File: config.mk
export PLATFORM = asap7
export DESIGN_NAME = param_alu
export DESIGN_NICKNAME = d
export VERILOG_FILES = /design/src/rtl/param_alu.sv
export SDC_FILE = /design/constraint.sdc
export NUM_CORES = 1
export LEC_CHECK = 0
export CAP_MARGIN = 20
export CORE_ASPECT_RATIO = 0.8
export CORE_MARGIN = 1.2
export CORE_UTILIZATION = 34
export CORNER = BC
export DETAILED_ROUTE_END_ITERATION = 10
export DONT_BUFFER_PORTS = 1
export SLEW_MARGIN = 10
export SYNTH_ARGS = -nofsm -noshare
export SYNTH_HDL_FRONTEND = slang
export SYNTH_SLANG_ARGS = --single-unit
export TNS_END_PERCENT = 20
File: constraint.sdc
# times in ps, capacitances in fF
create_clock -name clk -period 1035 [get_ports clk]
set_input_delay 103.5 -clock clk [delete_from_list [all_inputs] [get_ports clk]]
set_output_delay 103.5 -clock clk [all_outputs]
set_load 10 [all_outputs]
File: src/rtl/param_alu.sv
// Handshaked ALU: single-cycle logic/arith ops, optional shift-add multiplier.
// Optional feature: define PARAM_ALU_MUL_EN to build the MUL opcode (8) datapath and state.
module param_alu #(
    parameter int WIDTH = 32
) (
    input  logic             clk,
    input  logic             rst_n,
    input  logic             in_valid,
    output logic             in_ready,
    input  logic [3:0]       command,
    input  logic [WIDTH-1:0] operandA,
    input  logic [WIDTH-1:0] operandB,
    output logic             out_valid,
    input  logic             out_ready,
    output logic [WIDTH-1:0] result,
    output logic             carryout,
    output logic             zero,
    output logic             overflow,
    output logic             error
);

`ifdef PARAM_ALU_MUL_EN
    typedef enum logic [1:0] {IDLE = 2'd0, MUL = 2'd1, HOLD = 2'd2} state_t;
    localparam int CW = $clog2(WIDTH);
    logic [WIDTH-1:0] acc;
    logic [WIDTH-1:0] mcand;
    logic [WIDTH-1:0] mplier;
    logic [CW-1:0]    cnt;
    logic [WIDTH-1:0] acc_next;
`else
    typedef enum logic [1:0] {IDLE = 2'd0, HOLD = 2'd2} state_t;
`endif

    state_t state;

    logic             is_sub;
    logic [WIDTH-1:0] bop;
    logic [WIDTH:0]   sum;
    logic [WIDTH-1:0] comb_res;
    logic             comb_c, comb_z, comb_v, comb_e;

    assign in_ready = (state == IDLE);

    // SUB is A + ~B + 1 so the carry out has borrow-inverted meaning
    always_comb begin
        is_sub   = (command == 4'd1);
        bop      = is_sub ? ~operandB : operandB;
        sum      = {1'b0, operandA} + {1'b0, bop} + (WIDTH+1)'(is_sub);
        comb_res = '0;
        comb_c   = 1'b0;
        comb_z   = 1'b0;
        comb_v   = 1'b0;
        comb_e   = 1'b0;
        case (command)
            4'd0, 4'd1: begin
                comb_res = sum[WIDTH-1:0];
                comb_c   = sum[WIDTH];
                comb_z   = (sum[WIDTH-1:0] == '0);
                comb_v   = (operandA[WIDTH-1] == bop[WIDTH-1]) &&
                           (sum[WIDTH-1] != operandA[WIDTH-1]);
            end
            4'd2: comb_res = operandA ^ operandB;
            4'd3: comb_res = {{(WIDTH-1){1'b0}}, ($signed(operandA) < $signed(operandB))};
            4'd4: comb_res = operandA & operandB;
            4'd5: comb_res = ~(operandA & operandB);
            4'd6: comb_res = ~(operandA | operandB);
            4'd7: comb_res = operandA | operandB;
`ifdef PARAM_ALU_MUL_EN
            4'd8: comb_res = '0;
`endif
            default: comb_e = 1'b1;
        endcase
    end

`ifdef PARAM_ALU_MUL_EN
    assign acc_next = mplier[0] ? (acc + mcand) : acc;
`endif

    always_ff @(posedge clk or negedge rst_n) begin
        if (!rst_n) begin
            state     <= IDLE;
            out_valid <= 1'b0;
            result    <= '0;
            carryout  <= 1'b0;
            zero      <= 1'b0;
            overflow  <= 1'b0;
            error     <= 1'b0;
`ifdef PARAM_ALU_MUL_EN
            acc       <= '0;
            mcand     <= '0;
            mplier    <= '0;
            cnt       <= '0;
`endif
        end else begin
            case (state)
                IDLE: begin
                    if (in_valid) begin
                        state     <= HOLD;
                        out_valid <= 1'b1;
                        result    <= comb_res;
                        carryout  <= comb_c;
                        zero      <= comb_z;
                        overflow  <= comb_v;
                        error     <= comb_e;
`ifdef PARAM_ALU_MUL_EN
                        // later assignments override the single-cycle path for MUL
                        if (command == 4'd8) begin
                            state     <= MUL;
                            out_valid <= 1'b0;
                            acc       <= '0;
                            mcand     <= operandA;
                            mplier    <= operandB;
                            cnt       <= '0;
                        end
`endif
                    end
                end
`ifdef PARAM_ALU_MUL_EN
                MUL: begin
                    acc    <= acc_next;
                    mcand  <= mcand << 1;
                    mplier <= mplier >> 1;
                    cnt    <= cnt + 1'b1;
                    if (cnt == CW'(WIDTH-1)) begin
                        state     <= HOLD;
                        out_valid <= 1'b1;
                        result    <= acc_next;
                        carryout  <= 1'b0;
                        zero      <= 1'b0;
                        overflow  <= 1'b0;
                        error     <= 1'b0;
                    end
                end
`endif
                HOLD: begin
                    if (out_ready) begin
                        state     <= IDLE;
                        out_valid <= 1'b0;
                    end
                end
                default: begin
                    state     <= IDLE;
                    out_valid <= 1'b0;
                end
            endcase
        end
    end

endmodule

==> results of run 1 <==
cell type report:
| class | count | area share, % |
|---|---|---|
| Clock buffer | 6 | 0.568 |
| Clock inverter | 2 | 0.133 |
| Inverter | 127 | 4.63 |
| Multi-Input combinational cell | 803 | 78.3 |
| Sequential cell | 37 | 11.6 |
| Tap cell | 124 | 3.00 |
| Tie cell | 37 | 1.34 |
| Timing Repair Buffer | 4 | 0.435 |
worst min path at each step:
stage	from	end	slack, ps	cells after the start
6_report	result[25]	result[25]	39	1
3_3_place_gp	result[28]	result[28]	40	1
2_1_floorplan	result[27]	result[27]	37	1
4_1_cts	result[18]	result[18]	40	1
5_1_grt	rst_n	result[4]	41	0
3_5_place_dp	result[18]	result[18]	40	1
per-stage QoR:
stage / util, % / power (mW)
6_report: 34.0 / 0.352
3_5_place_dp: 33.7 / 0.317
2_1_floorplan: - / 0.314
3_3_place_gp: 33.6 / 0.316
5_1_grt: 34.0 / 0.363
4_1_cts: 34.0 / 0.352
synth_stat cells, types with 6 or more instances:
cell type | n | area share [%]
BUFx2 | 89 | 5.3
INVx1 | 126 | 4.5
OAI21x1 | 10 | 0.95
BUFx3 | 6 | 0.43
MAJx2 | 54 | 5.8
AOI21x1 | 20 | 1.9
AO32x1 | 38 | 3.6
AO21x1 | 110 | 7.8
NAND2x1 | 53 | 3.8
OA211x2 | 64 | 6.1
OR3x1 | 27 | 1.9
AND4x1 | 27 | 2.2
BUFx6f | 9 | 1.1
OR4x1 | 10 | 0.83
AND3x1 | 33 | 2.3
AO221x1 | 10 | 1.2
AND2x2 | 57 | 4.1
OR5x1 | 15 | 1.4
AO211x2 | 9 | 1.7
AO31x2 | 15 | 2.8
OA31x2 | 12 | 2.1
XNOR2x2 | 104 | 14
OA21x2 | 32 | 2.7
AND5x1 | 21 | 2.0
DFFASRHQNx1 | 37 | 11
OR2x2 | 22 | 1.6
NOR2x1 | 23 | 1.6
XOR2x2 | 8 | 1.0
layer usage:
metal	GRT usage, %	wire length [um]	vias up
M1	-	-	3672
M2	23.9	1530	5797
M3	12.8	1300	740
M4	4.51	555	61
M5	2.00	131	0
M6	0	0	0
M7	0	0	-
power groups by stage:
stage / sequential, mW / combinational, mW / clock [mW]
global placement: 0.0813 / 0.235 / 0
CTS: 0.0799 / 0.236 / 0.0367
detailed placement: 0.0812 / 0.236 / 0
finish: 0.0799 / 0.236 / 0.0360
global route: 0.0809 / 0.244 / 0.0380
floorplan: 0.0783 / 0.236 / 0
kinds of logic after synthesis:
family	after synthesis	share of synthesized area, %
xor gates and xnor gates	117	15.3
and+or+nand+nor	296	22.7
other	1	0.0355
DFF	37	11.4
adders and majority gates	55	5.92
buffers and inverters	236	11.9
AOI/OAI and AO/OA	335	32.7
sequential cells by signal, indices dropped and copies added, names as in the netlist:
signal,flops
result,32
carryout,1
error,1
out_valid,1
overflow,1
zero,1
worst register-to-register path, delay by kind of cell, from the launching register on:
family          cells  stage delay, ps
compound gates      1              16
simple gates        7             186
flops               1              82
==> run_results.csv, run 1 <==
group,metric,value,unit
routing,routed-via-count,10300,
logic_synthesis,ys_warn_count,1,
final_layout,syn2layout_area_growth,-2.01,%
worst_setup_path,top_cell_family_by_delay_on_the_critical_path,"simple AND/OR/NAND/NOR gates",
final_layout,drive_gt1_share,39.1,%
power,intPower,0.185,mW
routing,drc,0,
floorplanning,start_util,34.7,%
clock_tree,post_cts.repair.setup_buffers,0,
floorplanning,core.rowCount,62,
final_layout,nFillCells,1773,
final_layout,insertedDiodeCount,0,
power,power_per_cell_area,2920,mW/mm^2
final_layout,final_design_area_no_fill,121,um^2
flow_run,drv_cap,0,
sta,period_needed,522,ps
sta,fin_ws,513,ps
logic_synthesis,yosys_most_used_dff,"DFFASRHQNx1",
clock_tree,cts.sinks,37,
worst_setup_path,crit_path_max_incr_delay,111,ps
final_layout,nets,1088,
worst_setup_path,worstReg2RegStart,"out_valid",
clock_tree,htree_num_levels,2,
placement,placed_cell_area,120,um^2
routing,drt_iter0_markers,268,
routing,first_pass_iters,4,
worst_setup_path,critPathMaxFanout,50,
power,cellLeakagePower,76.4,nW
routing,via_per_inst,9.01,
clock_tree,clock_latency,41,ps
power,power.sequential.fraction,22.7,%
worst_setup_path,rrSetupSlack,738,ps
placement,dp.final_hpwl,2730,um
routing,ant_nets,0,
worst_setup_path,timing.rr.end,"zero",
placement,gp_congestion,0.606,
grt,globalRouteTotalUtil,8.69,%
worst_setup_path,setup.worst_path.end_class,"flip-flop",
logic_synthesis,mappedNetlistArea,123,um^2
placement,pre_cts_ws,487,ps
sta,max_slew_headroom_at_the_worst_pin,34.7,%
sta,total_negative_slack,0,ps
floorplanning,core-area,355,um^2
floorplanning,io_pins,110,
final_layout,layout.area.seq,14.0,um^2
grt,via_count_of_the_first_global_routing_pass,8370,
worst_setup_path,cpMaxStageDelayCell,"OR3x1",
worst_setup_path,worstSetupStartpointType,"input port",
power,switchingPower,0.167,mW
grt,grt_pass1_wl,5100,um
clock_tree,tritoncts,"done",
sta,achievable-frequency,1.92,GHz
final_layout,layout.cells.most_common,"INVx1",
worst_setup_path,timing.critical_path.cells,"INVx1, OR3x1, AO21x1, OR3x1, OA211x2, OR2x2, XNOR2x2, AND4x1, AND5x1, AND5x1, AO31x2",
sta,final_min_period_over_clock_period,50.4,%
sta,hold_viol,0,
power,power.switching_fraction,47.5,%
routing,routedWlPerCell,3.09,um
clock_tree,cts.reportedPaths.clkPinSlew,17,ps
logic_synthesis,synth_seq_area_share,11.4,%
worst_setup_path,required,1063,ps
clock_tree,cts_root_buf,"BUFx4",
sta,final.hold.worst_slack,39.3,ps
worst_setup_path,critPathBufInv,1,
clock_tree,cts_max_path_buffers,2,
floorplanning,die-height,19.4,um
grt,grt.overflow.total,0,
sta,setup_viol_count_final,0,
grt,grt_max_degree,61,
logic_synthesis,syn_area_per_cell,0.114,um^2
hold_path,min_path_type,"flip-flop to flip-flop",
power,irDropWorstVdd,1880,uV
sta,unrepaired_setup_endpoints_after_global_routing,"no",
worst_setup_path,worstRegToRegCells,8,
worst_setup_path,crit_arrival,550,ps
logic_synthesis,post_synthesis_cells,1077,
placement,place_inst,1132,
floorplanning,floorplan.die.width,23.7,um
power,comb_power_share,67.1,%
logic_synthesis,synthDistinctLibCells,47,
sta,worst-slew-pin-transition,209,ps
sta,slew_violations,0,
final_layout,count_of_placed_standard_cells_in_the_final_layout_fillers_left_out,1140,
clock_tree,cts_made_buffers,5,
logic_synthesis,postSynth.asyncResetShare,100,%
sta,fin_skew,1.70,ps
power,power.clock.fraction,10.2,%
worst_setup_path,criticalPathCategory,"input port to flip-flop",
final_layout,mostFrequentLayoutCells,"126 x INVx1, 110 x AO21x1, 104 x XNOR2x2",
clock_tree,cts.hold.buffers_added,0,
worst_setup_path,timing.critical_path.depth,11,
clock_tree,postCtsResizedCells,0,
worst_setup_path,setup.worst_path.start,"command[0]",
worst_setup_path,crit_end,"zero",
final_layout,combined_area_of_the_multi_input_logic_cells,94.4,um^2
routing,route.final.wire_length,3520,um
floorplanning,die-area,460,um^2
placement,port_buffers,0,
logic_synthesis,synth.ff_latch_count,37,
run_status,outcome,"finished, final reports clean",
Note: power is estimated with default switching activity, not from simulation.
==> inputs of run 2 (changes only) <==
--- a/config.mk
+++ b/config.mk
@@ -5,6 +5,7 @@
 export SDC_FILE = /design/constraint.sdc
 export NUM_CORES = 1
 export LEC_CHECK = 0
+export ABC_AREA = 1
 export CAP_MARGIN = 20
 export CORE_ASPECT_RATIO = 0.8
 export CORE_MARGIN = 1.2
==> constraint.sdc (replaced) <==
# times in ps, capacitances in fF
create_clock -name clk -period 450 [get_ports clk]
set_input_delay 45 -clock clk [delete_from_list [all_inputs] [get_ports clk]]
set_output_delay 45 -clock clk [all_outputs]
set_load 10 [all_outputs]
==> run 2 against run 1 <==
Against the previous run: combinational power is 140% higher; non-clock buffer count is 7 higher; sequential share of layout area shrank 0.35 points; utilization grew 2.1 points; synthesized cell count up 4.3%; routed wire length decreased by 4.0%; synthesized area fell by 2.3%; critical path type unchanged; critical endpoint unchanged; highest routed layer unchanged.
==> run_results.csv, run 2 <==
group,metric,value,unit
sta,setup_viol_count_final,0,
sta,final.hold.worst_slack,7.79,ps
placement,gp_congestion,0.594,
logic_synthesis,dominant_combinational_cell_family_by_area_after_synthesis,"simple AND/OR/NAND/NOR gates",
final_layout,syn2layout_area_growth,3.47,%
grt,globalRouteTotalUtil,8.77,%
final_layout,postLayoutCoreUtil,36.1,%
power,irDropWorstVdd,3670,uV
hold_path,min-delay-start,"out_ready",
routing,routedWlPerCell,2.67,um
placement,dp.final_hpwl,2890,um
logic_synthesis,synth_common_cells,"178 x INVx1, 168 x NOR2x1, 140 x NAND2x1",
clock_tree,clock_latency,41,ps
worst_setup_path,critical_path.most_common_cell,"NAND2x1",
floorplanning,die-height,19.2,um
power,totalPowerFinal,0.836,mW
routing,ant_nets,0,
floorplanning,core-area,345,um^2
clock_tree,cts.reportedPaths.clkPinSlew,17,ps
floorplanning,start_util,34.8,%
clock_tree,cts_made_buffers,5,
clock_tree,post_cts.repair.setup_buffers,0,
sta,worst-slew-pin-transition,137,ps
logic_synthesis,post_synthesis_cells,1123,
clock_tree,cts.sinks,37,
routing,via_per_inst,7.78,
floorplanning,die-area,450,um^2
worst_setup_path,setup.worst_path.end_class,"flip-flop",
power,power_per_cell_area,6720,mW/mm^2
logic_synthesis,post_synth_xor_area_fraction,10.4,%
sta,slew_violations,0,
hold_path,hold-path-cell-count,2,
sta,hold_viol,0,
flow_run,drv_cap,0,
routing,drt_iter0_markers,187,
logic_synthesis,synth_top_area_share,12.2,%
clock_tree,cts_root_buf,"BUFx4",
routing,first_pass_iters,4,
sta,max_slew_headroom_at_the_worst_pin,57.3,%
worst_setup_path,rrSetupSlack,164,ps
worst_setup_path,critPathMaxFanout,13,
logic_synthesis,synthDistinctLibCells,39,
logic_synthesis,post-synth-top-area-cell,"NOR2x1",
final_layout,final_design_area_no_fill,124,um^2
logic_synthesis,adder_and_majority_cell_fraction_of_the_synthesized_area,1.48,%
logic_synthesis,synth_compound_gate_area_share,30.4,%
logic_synthesis,synth_top_cells_by_area,"NOR2x1 12%, DFFASRHQNx1 12%, NAND2x1 10%, OAI21x1 8.3%, XOR2x2 8.1%",
final_layout,drive_gt1_share,21.3,%
grt,via_count_of_the_first_global_routing_pass,8449,
floorplanning,floorplan.die.width,23.4,um
clock_tree,tritoncts,"done",
routing,routed-via-count,9839,
logic_synthesis,yosys.cell_count.top_type,"INVx1",
routing,drc,0,
sta,period_needed,331,ps
final_layout,max_reg_flops,32,
sta,total_negative_slack,0,ps
floorplanning,core.rowCount,61,
final_layout,layout.cells.most_common,"INVx1",
sta,unrepaired_setup_endpoints_after_global_routing,"no",
grt,grt_max_degree,38,
floorplanning,io_pins,110,
worst_setup_path,required,479,ps
logic_synthesis,synth.ff_latch_count,37,
placement,port_buffers,0,
logic_synthesis,synth_simple_gate_area_share,36.9,%
grt,grt.overflow.total,0,
worst_setup_path,worstRegToRegCells,8,
worst_setup_path,crit_arrival,360,ps
worst_setup_path,timing.rr.end,"result[3]",
logic_synthesis,syn_area_per_cell,0.107,um^2
worst_setup_path,crit_path_max_incr_delay,55,ps
final_layout,mostFrequentLayoutCells,"178 x INVx1, 168 x NOR2x1, 140 x NAND2x1",
power,cellLeakagePower,74.1,nW
final_layout,registers.top_by_ff_count,"result",
logic_synthesis,yosys_most_used_dff,"DFFASRHQNx1",
logic_synthesis,postSynth.asyncResetShare,100,%
logic_synthesis,synth_seq_area_share,11.7,%
sta,final_min_period_over_clock_period,73.6,%
routing,route.final.wire_length,3380,um
worst_setup_path,worstSetupStartpointType,"input port",
sta,achievable-frequency,3.02,GHz
clock_tree,htree_num_levels,2,
worst_setup_path,worstReg2RegStart,"out_valid",
grt,grt_pass1_wl,4960,um
hold_path,min_path_type,"input port to flip-flop",
logic_synthesis,ys_warn_count,1,
clock_tree,cts_max_path_buffers,2,
placement,placed_cell_area,123,um^2
final_layout,insertedDiodeCount,0,
sta,fin_skew,1.60,ps
clock_tree,postCtsResizedCells,0,
worst_setup_path,criticalPathCategory,"input port to flip-flop",
run_status,outcome,"finished, final reports clean",
final_layout,nets,1214,
hold_path,hold-path-endpoint,"out_valid",
worst_setup_path,cpMaxStageDelayCell,"NAND2x1",
worst_setup_path,timing.critical_path.cells,"INVx3, NAND2x1, OAI21x1, INVx1, OAI21x1, NAND2x1, NOR2x1, NAND2x1, NOR2x1, OAI21x1, NAND2x1, NAND2x1, INVx2, NOR3x1, NOR2x1, NOR2x1, NAND3x1, OAI21x1",
logic_synthesis,mappedNetlistArea,120,um^2
[run 2: cell count changes after synthesis, sizes merged, moves of 71 or more]
cell	before	now
AO21	112	41
XNOR2	107	5
BUF	109	36
NOR2	24	175
OAI21	10	86
NAND2	53	147
[run 2: cells by family after synthesis]
group,after synthesis
compound gates,309
xor+xnor,77
fa+ha+maj,13
buf+inv,219
flops,37
other cells,1
simple gates,467
[run 2: routing by layer]
layer  GRT usage [%]  share of wire, %  vias to the layer above  wire (um)
M6                 0                 0                        0          0
M4              2.62                13                      119        443
M7                 0                 0                        -          0
M1                 -                 -                     3663          -
M2              22.2                40                     5340       1350
M5              2.96               5.8                        0        197
M3              15.3                41                      717       1390
[run 2: area by class of cell]
class                           count  area [um^2]
Fill cell                        1740          221
Clock buffer                        8         1.05
Multi-Input combinational cell    866         95.1
Tie cell                           37         1.62
Tap cell                          122         3.56
Timing Repair Buffer               11        0.933
Inverter                          183         8.09
Sequential cell                    37         14.0
[run 2: metrics by stage]
step	std cells	setup slack, ps
6_report	1264	119
5_1_grt	1264	110
3_5_place_dp	1254	81.1
3_3_place_gp	1254	84.3
4_1_cts	1264	124
2_1_floorplan	1159	116
[run 2: repair_timing]
item	in CTS	in global routing
endpoints found under the setup margin	0	0
hold endpoints to repair	38	0
hold buffers	2	0
[run 2: how the worst max path moves through the flow]
| stage | from | endpoint | slack (ps) | depth (start not counted) |
|---|---|---|---|---|
| floorplan | command[1] | zero | 116 | 16 |
| global placement | command[0] | zero | 84 | 16 |
| detailed placement | command[1] | zero | 81 | 18 |
| CTS | command[1] | zero | 124 | 18 |
| global route | command[1] | zero | 110 | 18 |
| finish | command[1] | zero | 119 | 18 |
[run 2: worst max-delay path, delay by kind of cell]
kind	cells	cell delay (ps)
buffers and inverters	3	36
AND/OR/NAND/NOR	11	195
AO/OA/AOI/OAI	4	68
[run 2: power by group]
| group | internal [mW] | total (mW) | switching, mW |
|---|---|---|---|
| clock network | 0.0593 | 0.103 | 0.0435 |
| registers | 0.147 | 0.168 | 0.0215 |
| logic | 0.190 | 0.565 | 0.375 |
| total | 0.396 | 0.836 | 0.440 |
